[src/rtl/so_rr_arb.sv]
// ----------------------------------------------------------------------------
// so_rr_arb -- round-robin arbiter with registered, held grant
//
// Purpose:
//    Grants one of DATA requesters at a time. A grant, once issued, is held
//    until the owner pulses rel (or, optionally, until a timeout forces it
//    off). On release the priority pointer moves to the requester just after
//    the one that was granted, so a continuously requesting client is served
//    within DATA grants. A new grant can be issued on the same edge as the
//    release, so back-to-back grants have no idle cycle.
//
// Optional feature:
//    SO_RR_ARB_TIMEOUT_EN -- when defined, a grant held for TIMEOUT cycles
//    without rel is forcibly released and to_err pulses for that cycle.
//    When undefined, there is no counter, TIMEOUT is unused and to_err is 0.
//
// Parameters:
//    DATA    -- number of requesters (2..64)
//    TIMEOUT -- maximum grant hold in cycles (2..65535), timeout build only
//
// Ports:
//    clk      in   single clock, rising edge
//    rstN     in   synchronous active-low reset
//    req      in   request vector, bit i is requester i
//    rel      in   one-cycle release of the current grant
//    gnt      out  registered one-hot (or zero) grant
//    gnt_vld  out  registered, high while gnt is non-zero
//    gnt_idx  out  registered binary index of the granted bit, 0 when idle
//    to_err   out  one-cycle pulse in the cycle a timeout forces a release
// ----------------------------------------------------------------------------
module so_rr_arb #(
   parameter int DATA    = 4,
   parameter int TIMEOUT = 256
) (
   input  logic                    clk,
   input  logic                    rstN,
   input  logic [DATA-1:0]         req,
   input  logic                    rel,
   output logic [DATA-1:0]         gnt,
   output logic                    gnt_vld,
   output logic [$clog2(DATA)-1:0] gnt_idx,
   output logic                    to_err
);

   localparam int IW = $clog2(DATA);

   typedef enum logic {
      IDLE  = 1'b0,
      GRANT = 1'b1
   } state_t;

   state_t          state_q, state_d;
   logic [IW-1:0]   ptr_q, ptr_d;
   logic [IW-1:0]   idx_q, idx_d;
   logic [DATA-1:0] gnt_q, gnt_d;
   logic            vld_q, vld_d;

   logic [IW-1:0]   nextPtr;
   logic [IW-1:0]   base;
   logic [IW:0]     pickVec;
   logic            pickFound;
   logic [IW-1:0]   pickIdx;
   logic            relEff;
   logic            forceRel;

   // Reject out-of-range configurations at elaboration time.
   if (DATA < 2 || DATA > 64 || TIMEOUT < 2 || TIMEOUT > 65535) begin : gBadParams
      $error("so_rr_arb: DATA or TIMEOUT parameter out of range");
   end

   // Search the request vector in wrap order starting at 'start' and return
   // {found, index} of the first set bit.
   function automatic logic [IW:0] pickNext(input logic [DATA-1:0] r,
                                            input logic [IW-1:0]   start);
      logic          found;
      logic [IW-1:0] sel;
      logic [IW-1:0] cand;
      int            pos;
      found = 1'b0;
      sel   = '0;
      for (int k = 0; k < DATA; k++) begin
         pos = int'(start) + k;
         if (pos >= DATA) pos = pos - DATA;
         cand = pos[IW-1:0];
         if (!found && r[cand]) begin
            found = 1'b1;
            sel   = cand;
         end
      end
      return {found, sel};
   endfunction

`ifdef SO_RR_ARB_TIMEOUT_EN
   localparam int CW = $clog2(TIMEOUT + 1);

   logic [CW-1:0] cnt_q, cnt_d;

   // The counter reads 1 in the first grant cycle, so reaching TIMEOUT means
   // the grant has been visible for exactly TIMEOUT cycles.
   assign forceRel = (state_q == GRANT) && (cnt_q == CW'(TIMEOUT));

   // A release that coincides with the timeout is an ordinary release, and a
   // reset edge never reports a timeout.
   assign to_err   = rstN && forceRel && !rel;
`else
   assign forceRel = 1'b0;
   assign to_err   = 1'b0;
`endif

   // Pointer after a release: one past the requester being released.
   assign nextPtr = (idx_q == IW'(DATA - 1)) ? '0 : idx_q + 1'b1;

   // Next-state logic. On a release the search starts from the advanced
   // pointer so a waiting requester can be granted on the same edge.
   always_comb begin
      relEff    = (state_q == GRANT) && (rel || forceRel);
      base      = relEff ? nextPtr : ptr_q;
      pickVec   = pickNext(req, base);
      pickFound = pickVec[IW];
      pickIdx   = pickVec[IW-1:0];

      state_d = state_q;
      ptr_d   = ptr_q;
      gnt_d   = gnt_q;
      idx_d   = idx_q;
      vld_d   = vld_q;
`ifdef SO_RR_ARB_TIMEOUT_EN
      cnt_d   = cnt_q;
`endif

      case (state_q)
         IDLE: begin
            if (pickFound) begin
               state_d          = GRANT;
               gnt_d            = '0;
               gnt_d[pickIdx]   = 1'b1;
               idx_d            = pickIdx;
               vld_d            = 1'b1;
`ifdef SO_RR_ARB_TIMEOUT_EN
               cnt_d            = CW'(1);
`endif
            end
         end
         GRANT: begin
            if (relEff) begin
               ptr_d = nextPtr;
               if (pickFound) begin
                  gnt_d          = '0;
                  gnt_d[pickIdx] = 1'b1;
                  idx_d          = pickIdx;
                  vld_d          = 1'b1;
`ifdef SO_RR_ARB_TIMEOUT_EN
                  cnt_d          = CW'(1);
`endif
               end else begin
                  state_d = IDLE;
                  gnt_d   = '0;
                  idx_d   = '0;
                  vld_d   = 1'b0;
`ifdef SO_RR_ARB_TIMEOUT_EN
                  cnt_d   = '0;
`endif
               end
            end else begin
`ifdef SO_RR_ARB_TIMEOUT_EN
               cnt_d = cnt_q + 1'b1;
`endif
            end
         end
         default: begin
            state_d = IDLE;
         end
      endcase
   end

   // State and output registers; reset drops any grant without moving the
   // pointer forward.
   always_ff @(posedge clk) begin
      if (!rstN) begin
         state_q <= IDLE;
         ptr_q   <= '0;
         gnt_q   <= '0;
         idx_q   <= '0;
         vld_q   <= 1'b0;
`ifdef SO_RR_ARB_TIMEOUT_EN
         cnt_q   <= '0;
`endif
      end else begin
         state_q <= state_d;
         ptr_q   <= ptr_d;
         gnt_q   <= gnt_d;
         idx_q   <= idx_d;
         vld_q   <= vld_d;
`ifdef SO_RR_ARB_TIMEOUT_EN
         cnt_q   <= cnt_d;
`endif
      end
   end

   assign gnt     = gnt_q;
   assign gnt_vld = vld_q;
   assign gnt_idx = idx_q;

endmodule

[config.mk]
export PLATFORM = asap7
export DESIGN_NAME = so_rr_arb
export DESIGN_NICKNAME = d
export VERILOG_FILES = /design/src/rtl/so_rr_arb.sv
export SDC_FILE = /design/constraint.sdc
export NUM_CORES = 1
export LEC_CHECK = 0
export ABC_AREA = 1
export ABC_CLOCK_PERIOD_IN_PS = 464
export BUFFER_PORTS_ARGS = -buffer_cell BUFx4_ASAP7_75t_R
export CELL_PAD_IN_SITES_DETAIL_PLACEMENT = 1
export CELL_PAD_IN_SITES_GLOBAL_PLACEMENT = 1
export CORE_UTILIZATION = 33
export CORNER = TC
export CTS_CLUSTER_SIZE = 20
export DETAILED_ROUTE_END_ITERATION = 7
export HOLD_SLACK_MARGIN = 15.0
export PLACE_DENSITY = 0.73
export SYNTH_ARGS = -nofsm -noshare
export SYNTH_HDL_FRONTEND = slang
export SYNTH_SLANG_ARGS = --single-unit
[constraint.sdc]
# times in ps, capacitances in fF
create_clock -name clk -period 464 [get_ports clk]
set_input_delay 46.4 -clock clk [delete_from_list [all_inputs] [get_ports clk]]
set_output_delay 46.4 -clock clk [all_outputs]
set_load 1 [all_outputs]
==> results of run 1 <==
-- final cells by class --
type                    count  share of cell area
clock buffers               4              0.0173
inverters                  25              0.0633
multi-input cells         103               0.609
flip-flops and latches     10               0.151
well taps                  50              0.0753
tie cells                   1             0.00226
repair buffers             16              0.0821
-- cells by family after synthesis --
logic type | synth area share
AND/OR/NAND/NOR | 0.363
AO/OA/AOI/OAI | 0.316
buffers and inverters | 0.101
flip-flops | 0.178
XOR/XNOR | 0.0391
other | 0.00266
-- metrics by stage --
| stage | hold slack [ps] | area [µm²] | util | worst slack, ps |
|---|---|---|---|---|
| 5_1_grt | 31.0 | 19.4 | 0.409 | 15.7 |
| 2_1_floorplan | 49.5 | 16.4 | - | 85.7 |
| 3_5_place_dp | 69.1 | 19.0 | 0.402 | 30.5 |
| 6_report | 32.7 | 19.4 | 0.409 | 31.4 |
| 3_3_place_gp | 68.9 | 19.0 | 0.402 | 39.4 |
| 4_1_cts | 32.4 | 19.4 | 0.409 | 31.0 |
-- metal layers --
layer  wire (µm)  up-vias
M4            14        7
M6             0        0
M7             0        -
M2           117      624
M1             -      483
M3           161       25
M5             6        0
-- cell usage in the layout, fill, tap and decap left out --
| cell | instances |
|---|---|
| AO31x2 | 1 |
| OA21x2 | 2 |
| DFFHQNx1 | 10 |
| AOI21x1 | 29 |
| NAND3x1 | 7 |
| INVx4 | 1 |
| NAND2x2 | 2 |
| XOR2x2 | 3 |
| INVx2 | 2 |
| NOR3x1 | 2 |
| INVx1 | 21 |
| NAND2x1 | 19 |
| XNOR2x2 | 1 |
| TIELOx1 | 1 |
| NAND3x2 | 1 |
| AO21x1 | 1 |
| BUFx4f | 1 |
| OAI21x1 | 11 |
| NOR2x1 | 21 |
| NOR2x2 | 3 |
| BUFx2 | 3 |
| BUFx4 | 13 |
| BUFx3 | 3 |
| INVx5 | 1 |
-- where the power goes --
part	switching, mW	internal [mW]
Combinational	0.0923	0.0549
Sequential	0.00699	0.0387
Clock	0.00900	0.0105
Total	0.108	0.104
-- worst register-to-register path: stages (launching register included) --
cell and delay, ps:
DFFHQNx1 94, INVx4 26, NAND3x1 58, AOI21x1 28
INVx1 22, NAND2x1 13, NOR2x1 26, NOR2x1 26
INVx1 20, NOR2x1 16, AOI21x1 21, NAND2x2 18
NAND2x1 21, NAND2x1 18, NOR2x2 12
-- flip-flops by register name, indices dropped and copies added (netlist names) --
name     cells
state_q      1
gnt          4
ptr_q        2
gnt_vld      1
gnt_idx      2
-- final timing paths --
path,from,end,slack [ps],cells past startpoint
worst min-delay path,rstN,state_q,33,2
worst max register to register,state_q,gnt[1],31,14
worst min register to register,gnt_vld,gnt_vld,69,2
worst max-delay path,state_q,gnt[1],31,14
-- synth_stat cells, drive strengths merged (2+ instances only) --
library cell  number
AOI21             29
INV               25
NOR2              24
NAND2             21
OAI21             11
DFFHQN            10
NAND3              8
BUF                4
XOR2               3
NOR3               2
OA21               2
==> impl_metrics.env, run 1 <==
export IMPL_seq_area_frac_synth=0.178
export IMPL_path_cells="INVx4 -> NAND3x1 -> AOI21x1 -> INVx1 -> NAND2x1 -> NOR2x1 -> NOR2x1 -> INVx1 -> NOR2x1 -> AOI21x1 -> NAND2x2 -> NAND2x1 -> NAND2x1 -> NOR2x2"
export IMPL_synth_area_top_cells="AOI21x1, DFFHQNx1, NOR2x1"
export IMPL_post_route_period_util=0.932
export IMPL_syn_area_per_cell_um2=0.115
export IMPL_fin_nets=167
export IMPL_drc_errors=0
export IMPL_cts_root_buf="BUFx2"
export IMPL_seqCellArea_um2=2.92
export IMPL_n_fill_cell=311
export IMPL_drtPass1Iterations=4
export IMPL_port_buffers=13
export IMPL_diodes=0
export IMPL_ctsResizeCount=0
export IMPL_drive_gt1_frac=0.233
export IMPL_slowest_delay_ps=94
export IMPL_vias=1139
export IMPL_track_usage=0.0505
export IMPL_cts_tree="built"
export IMPL_area_growth_pct=17.9
export IMPL_setup_viol=0
export IMPL_io_pins=15
export IMPL_die_h_um=9.05
export IMPL_outcome="complete, no violations"
export IMPL_die_area_um2=82.0
export IMPL_critPathArrivalTime_ps=460
export IMPL_worst_slew_pin_slew_ps=110
export IMPL_multi_input_area_um2=11.8
export IMPL_place_inst=205
export IMPL_clk_latency_ps=40
export IMPL_grt_pass1_vias=1194
export IMPL_synthFlopType="DFFHQNx1"
export IMPL_worst_setup_path_end_kind="register"
export IMPL_slew_headroom=0.656
export IMPL_start_util=0.346
export IMPL_slew_viol_final=0
export IMPL_cap_violations=0
export IMPL_grt_pass1_wl_um=516
export IMPL_grt_max_degree=10
export IMPL_synth_cells=143
export IMPL_cts_max_path_buffers=2
export IMPL_fp_coreArea_um2=47.4
export IMPL_ant_nets=0
export IMPL_setup_tns_ps=0
export IMPL_fp_row_count=25
export IMPL_finClkSkew_ps=2.99
export IMPL_rsz0062_at_grt="no"
export IMPL_synth_top_cell_area_share=0.206
export IMPL_netlist_area_um2=16.4
export IMPL_path_buf_inv=3
export IMPL_clock_fmax_mhz=2310
export IMPL_slowest_stage="DFFHQNx1"
export IMPL_vias_per_cell=5.45
export IMPL_start_kind="register"
export IMPL_postCtsSetupBuffers=0
export IMPL_clk_pin_slew_worst_paths_ps=21
export IMPL_yosysWarnings=1
export IMPL_power_density_nw_per_um2=11000
export IMPL_synth_top_area_cell="AOI21x1"
export IMPL_die_w_um=9.05
export IMPL_grt_busiest_layer="M3"
export IMPL_p_leak_nw=14.0
export IMPL_layoutNonFillerInstCount=209
export IMPL_grt_ovfl_total=0
export IMPL_period_needed_ps=433
export IMPL_dp_hpwl_um=272
export IMPL_crit_fanout=9
export IMPL_drtIter0Drc=6
export IMPL_crit_required_ps=491
export IMPL_grt_util_m4=0.0134
export IMPL_cts_buffers=3
export IMPL_vdd_drop_max_mv=1.55
export IMPL_place_gp_congestion=0.514
export IMPL_hp_class="input port to register"
export IMPL_p_total_mw=0.212
export IMPL_crit_type="register to register"
export IMPL_yosys_register_bits=10
export IMPL_wl_per_cell_um=1.44
export IMPL_holdBufCountCts=0
export IMPL_clock_sinks=10
export IMPL_syn_num_nets=150
export IMPL_synthArstFlopShare=0
export IMPL_critPathTopFamily="simple AND/OR/NAND/NOR gates"
export IMPL_m2_usage=0.103
export IMPL_synth_distinct_cells=22
export IMPL_hold_viol=0
export IMPL_ctsHtreeMaxLevel=1
export IMPL_wl_um=300
export IMPL_use_m3=0.113
(Power assumes the default switching activity.)
==> run 2, diff against run 1 <==
--- a/config.mk
+++ b/config.mk
@@ -8,14 +8,14 @@
 export ABC_AREA = 1
 export ABC_CLOCK_PERIOD_IN_PS = 464
 export BUFFER_PORTS_ARGS = -buffer_cell BUFx4_ASAP7_75t_R
-export CELL_PAD_IN_SITES_DETAIL_PLACEMENT = 1
-export CELL_PAD_IN_SITES_GLOBAL_PLACEMENT = 1
+export CELL_PAD_IN_SITES_DETAIL_PLACEMENT = 0
+export CELL_PAD_IN_SITES_GLOBAL_PLACEMENT = 2
 export CORE_UTILIZATION = 33
 export CORNER = TC
 export CTS_CLUSTER_SIZE = 20
 export DETAILED_ROUTE_END_ITERATION = 7
 export HOLD_SLACK_MARGIN = 15.0
-export PLACE_DENSITY = 0.73
+export PLACE_DENSITY = 0.84
 export SYNTH_ARGS = -nofsm -noshare
 export SYNTH_HDL_FRONTEND = slang
 export SYNTH_SLANG_ARGS = --single-unit
==> run 2 against run 1 <==
Compared with the run above: critical endpoint unchanged; final area is the same; worst hold slack gained 0.24 ps; wire length shrank 6.3%; die area is the same.
==> impl_metrics.env, run 2 (synthesized netlist as in run 1, its figures left out) <==
export IMPL_setup_viol=0
export IMPL_wl_um=281
export IMPL_period_needed_ps=429
export IMPL_clock_sinks=10
export IMPL_seqCellArea_um2=2.92
export IMPL_path_cells="INVx4 -> NAND3x1 -> AOI21x1 -> INVx1 -> NAND2x1 -> NOR2x1 -> NOR2x1 -> INVx1 -> NOR2x1 -> AOI21x1 -> NAND2x2 -> NAND2x1 -> NAND2x1 -> NOR2x2"
export IMPL_track_usage=0.0480
export IMPL_die_h_um=9.05
export IMPL_whs_path_depth=2
export IMPL_fp_coreArea_um2=47.4
export IMPL_area_growth_pct=17.9
export IMPL_worst_setup_path_end_kind="register"
export IMPL_cts_max_path_buffers=2
export IMPL_hp_class="input port to register"
export IMPL_postCtsSetupBuffers=0
export IMPL_crit_fanout=9
export IMPL_critPathArrivalTime_ps=458
export IMPL_finClkSkew_ps=2.24
export IMPL_ant_nets=0
export IMPL_ctsHtreeMaxLevel=1
export IMPL_p_leak_nw=14.0
export IMPL_grt_pass1_vias=1162
export IMPL_slowest_delay_ps=92
export IMPL_largest_register_ff_count=4
export IMPL_rr_endpoint="gnt[1]"
export IMPL_final_cell_mix="AOI21x1, INVx1, NOR2x1"
export IMPL_drc_errors=0
export IMPL_port_buffers=13
export IMPL_slowest_stage="DFFHQNx1"
export IMPL_dp_hpwl_um=250
export IMPL_cts_tree="built"
export IMPL_drive_gt1_frac=0.233
export IMPL_final_common_cell="AOI21x1"
export IMPL_die_w_um=9.05
export IMPL_rsz0062_at_grt="no"
export IMPL_place_gp_congestion=0.482
export IMPL_cts_buffers=3
export IMPL_crit_type="register to register"
export IMPL_grt_max_degree=10
export IMPL_slew_headroom=0.652
export IMPL_fin_nets=167
export IMPL_crit_required_ps=493
export IMPL_vias=1098
export IMPL_start_kind="register"
export IMPL_n_fill_cell=265
export IMPL_outcome="complete, no violations"
export IMPL_die_area_um2=82.0
export IMPL_place_inst=205
export IMPL_slew_viol_final=0
export IMPL_clk_pin_slew_worst_paths_ps=21
export IMPL_io_pins=15
export IMPL_wl_per_cell_um=1.34
export IMPL_grt_pass1_wl_um=490
export IMPL_drtIter0Drc=7
export IMPL_vdd_drop_max_mv=1.58
export IMPL_rr_startpoint="state_q"
export IMPL_worst_slew_pin_slew_ps=111
export IMPL_power_density_nw_per_um2=10900
export IMPL_holdBufCountCts=0
export IMPL_cts_root_buf="BUFx2"
export IMPL_diodes=0
export IMPL_clock_fmax_mhz=2330
export IMPL_cap_violations=0
export IMPL_min_from="rstN"
export IMPL_setup_tns_ps=0
export IMPL_ctsResizeCount=0
export IMPL_rr_worst_depth=14
export IMPL_post_route_period_util=0.925
export IMPL_r2r_slack_ps=35
export IMPL_grt_ovfl_total=0
export IMPL_vias_per_cell=5.25
export IMPL_multi_input_area_um2=11.8
export IMPL_whs_endpoint="gnt_idx[0]"
export IMPL_start_util=0.346
export IMPL_fp_row_count=25
export IMPL_hold_viol=0
export IMPL_clk_latency_ps=40
export IMPL_layoutNonFillerInstCount=209
export IMPL_drtPass1Iterations=2
==> run 2: area by class of cell <==
class,instances,share of cell area
inverter,25,0.0633
tie,1,0.00226
sequential,10,0.151
clock buffer,4,0.0173
timing repair buffer,16,0.0821
tap,50,0.0753
multi-input combinational,103,0.609
==> run 2: metrics by stage <==
| stage | total power, mW | setup WS [ps] | util | cell area, µm² | hold slack, ps |
|---|---|---|---|---|---|
| 2_1_floorplan | 0.171 | 85.7 | - | 16.4 | 49.5 |
| 3_3_place_gp | 0.194 | 38.1 | 0.402 | 19.0 | 69.3 |
| 3_5_place_dp | 0.195 | 32.8 | 0.402 | 19.0 | 68.3 |
| 4_1_cts | 0.214 | 34.0 | 0.409 | 19.4 | 32.6 |
| 5_1_grt | 0.222 | 17.5 | 0.409 | 19.4 | 31.1 |
| 6_report | 0.212 | 35.0 | 0.409 | 19.4 | 33.0 |
==> run 2: worst max path at each step <==
stage	from	endpoint	slack, ps
floorplan	gnt_idx[0]	gnt[1]	86
global placement	state_q	gnt[1]	38
detailed placement	state_q	gnt[1]	33
CTS	state_q	gnt[1]	34
global route	state_q	gnt[1]	17
finish	state_q	gnt[1]	35
==> run 2: power breakdown <==
group | internal [mW] | switching, mW | total [mW]
combinational | 0.0549 | 0.0916 | 0.147
clock | 0.0105 | 0.00926 | 0.0198
sequential | 0.0387 | 0.00692 | 0.0456
total | 0.104 | 0.108 | 0.212
==> run 2: critical path: cells and delay by family, from the launching register on <==
| kind | cells | cell delay [ps] |
|---|---|---|
| AO/OA/AOI/OAI | 2 | 47 |
| buffers and inverters | 3 | 66 |
| flip-flops | 1 | 92 |
| AND/OR/NAND/NOR | 9 | 208 |
==> run 2: per-layer routing <==
| metal | up-vias | wire [µm] | global-route usage | part of all wire |
|---|---|---|---|---|
| M3 | 36 | 151 | 0.106 | 0.54 |
| M7 | - | 0 | 0 | 0 |
| M5 | 0 | 5 | 0.0124 | 0.018 |
| M6 | 0 | 0 | 0 | 0 |
| M2 | 575 | 104 | 0.0946 | 0.37 |
| M4 | 4 | 19 | 0.0186 | 0.068 |
| M1 | 483 | - | - | - |
==> run 3, diff against run 2 <==
--- a/config.mk
+++ b/config.mk
@@ -6,8 +6,8 @@
 export NUM_CORES = 1
 export LEC_CHECK = 0
 export ABC_AREA = 1
-export ABC_CLOCK_PERIOD_IN_PS = 464
-export BUFFER_PORTS_ARGS = -buffer_cell BUFx4_ASAP7_75t_R
+export ABC_CLOCK_PERIOD_IN_PS = 551
+export BUFFER_PORTS_ARGS = -buffer_cell BUFx2_ASAP7_75t_R
 export CELL_PAD_IN_SITES_DETAIL_PLACEMENT = 0
 export CELL_PAD_IN_SITES_GLOBAL_PLACEMENT = 2
 export CORE_UTILIZATION = 33
==> constraint.sdc (replaced) <==
# times in ps, capacitances in fF
create_clock -name clk -period 551 [get_ports clk]
set_input_delay 55.1 -clock clk [delete_from_list [all_inputs] [get_ports clk]]
set_output_delay 55.1 -clock clk [all_outputs]
set_load 1 [all_outputs]
==> run 3 against run 2 <==
Compared with the run above: sequential power fell by 16%; first-iteration DRC count did not move; combinational power fell by 20%; utilization fell by 1.6 points.
==> impl_metrics.env, run 3 (synthesized netlist as in run 1, its figures left out) <==
export IMPL_diodes=0
export IMPL_setup_tns_ps=0
export IMPL_cts_root_buf="BUFx2"
export IMPL_grt_max_degree=10
export IMPL_crit_required_ps=578
export IMPL_p_leak_nw=12.6
export IMPL_hp_class="input port to register"
export IMPL_wl_m3_um=130
export IMPL_final_common_cell="AOI21x1"
export IMPL_grt_busiest_layer="M2"
export IMPL_period_needed_ps=432
export IMPL_worst_slew_pin_slew_ps=115
export IMPL_post_route_period_util=0.784
export IMPL_cap_violations=0
export IMPL_p_sw_frac=0.529
export IMPL_slew_headroom=0.642
export IMPL_ctsHtreeMaxLevel=1
export IMPL_wl_per_cell_um=1.32
export IMPL_drtPass1Iterations=2
export IMPL_grt_util_m4=0.0145
export IMPL_p_seq_frac=0.228
export IMPL_p_switching_mw=0.0892
export IMPL_critPathArrivalTime_ps=459
export IMPL_holdBufCountCts=0
export IMPL_crit_type="register to register"
export IMPL_grt_pass1_wl_um=473
export IMPL_p_comb_frac=0.698
export IMPL_pre_cts_ws_ps=116
export IMPL_vias_per_cell=5.39
export IMPL_outcome="complete, no violations"
export IMPL_drc_errors=0
export IMPL_finClkSkew_ps=2.17
export IMPL_fin_util=0.393
export IMPL_critPathTopFamily="simple AND/OR/NAND/NOR gates"
export IMPL_drtIter0Drc=7
export IMPL_crit_fanout=9
export IMPL_cts_tree="built"
export IMPL_clock_sinks=10
export IMPL_port_buffers=13
export IMPL_setup_viol=0
export IMPL_grt_ovfl_total=0
export IMPL_path_cells="INVx4 -> NAND3x1 -> AOI21x1 -> INVx1 -> NAND2x1 -> NOR2x1 -> NOR2x1 -> INVx1 -> NOR2x1 -> AOI21x1 -> NAND2x2 -> NAND2x1 -> NAND2x1 -> NOR2x2"
export IMPL_die_area_um2=82.0
export IMPL_fin_nets=164
export IMPL_largest_register_ff_count=4
export IMPL_dp_hpwl_um=240
export IMPL_clk_pin_slew_worst_paths_ps=19
export IMPL_die_w_um=9.05
export IMPL_final_setup_worst_slack_ps=119
export IMPL_cts_max_path_buffers=2
export IMPL_track_usage=0.0465
export IMPL_die_h_um=9.05
export IMPL_use_m3=0.0927
export IMPL_p_int_mw=0.0795
export IMPL_ant_nets=0
export IMPL_worst_setup_path_end_kind="register"
export IMPL_grt_pass1_vias=1071
export IMPL_p_clk_frac=0.074
export IMPL_m2_usage=0.102
export IMPL_fp_row_count=25
export IMPL_vdd_drop_max_mv=1.25
export IMPL_postCtsSetupBuffers=0
export IMPL_slew_viol_final=0
export IMPL_slowest_delay_ps=91
export IMPL_final_cell_mix="AOI21x1, INVx1, NOR2x1"
export IMPL_area_growth_pct=13.3
export IMPL_clock_fmax_mhz=2320
export IMPL_rsz0062_at_grt="no"
export IMPL_cts_buffers=3
export IMPL_fp_coreArea_um2=47.4
export IMPL_start_kind="register"
export IMPL_wl_um=270
export IMPL_vias=1104
export IMPL_slowest_stage="DFFHQNx1"
export IMPL_layoutNonFillerInstCount=205
export IMPL_hold_viol=0
export IMPL_r2r_slack_ps=119
export IMPL_power_density_nw_per_um2=9070
export IMPL_clk_latency_ps=39
export IMPL_start_util=0.346
export IMPL_drive_gt1_frac=0.213
export IMPL_ctsResizeCount=0
export IMPL_wl_m2_um=113
export IMPL_place_gp_congestion=0.495
export IMPL_io_pins=15
export IMPL_path_buf_inv=3
export IMPL_place_inst=202
export IMPL_m4_length_um=19
## run 3: changes by cell type in the layout (fill, tap and decap cells not counted), sizes merged
cell | before | now
BUF | 20 | 16
## run 3: routing by layer
metal / vias up / share of wire
M1: 476 / -
M2: 587 / 0.42
M3: 34 / 0.48
M4: 7 / 0.070
M5: 0 / 0.026
M6: 0 / 0
M7: - / 0
## run 3: worst paths after layout
| path | start | endpoint | cells past startpoint |
|---|---|---|---|
| worst max-delay path | state_q | gnt[1] | 14 |
| worst max register to register | state_q | gnt[1] | 14 |
| worst min-delay path | rstN | state_q | 2 |
| worst min register to register | gnt[2] | gnt[2] | 3 |
## run 3: area by class of cell
| class | instances | area [µm²] |
|---|---|---|
| fill | 267 | 28.8 |
| inverter | 25 | 1.22 |
| sequential | 10 | 2.92 |
| timing repair buffer | 13 | 0.948 |
| multi-input combinational | 103 | 11.8 |
| tie | 1 | 0.0437 |
| clock buffer | 3 | 0.219 |
| tap | 50 | 1.46 |
## run 3: worst reg2reg max path, stage delays in order (launching register included)
cell      delay [ps]
DFFHQNx1          91
INVx4             25
NAND3x1           58
AOI21x1           28
INVx1             24
NAND2x1           13
NOR2x1            27
NOR2x1            26
INVx1             20
NOR2x1            17
AOI21x1           21
NAND2x2           19
NAND2x1           22
NAND2x1           19
NOR2x2            12
## run 3: stage by stage
step	power (mW)	hold WS [ps]	area, µm²
final	0.169	39.5	18.6
after global routing	0.177	38.1	18.6
after CTS	0.170	39.1	18.6
after detailed placement	0.158	70.8	18.4
after global placement	0.158	68.8	18.4
after floorplan	0.144	58.2	16.4
## run 3: power by group through the flow
stage / clock network [mW] / logic [mW] / registers [mW]
after floorplan: 0 / 0.106 / 0.0376
final: 0.0125 / 0.118 / 0.0385
after global placement: 0 / 0.119 / 0.0393
after detailed placement: 0 / 0.119 / 0.0393
after CTS: 0.0126 / 0.119 / 0.0385
after global routing: 0.0133 / 0.125 / 0.0389
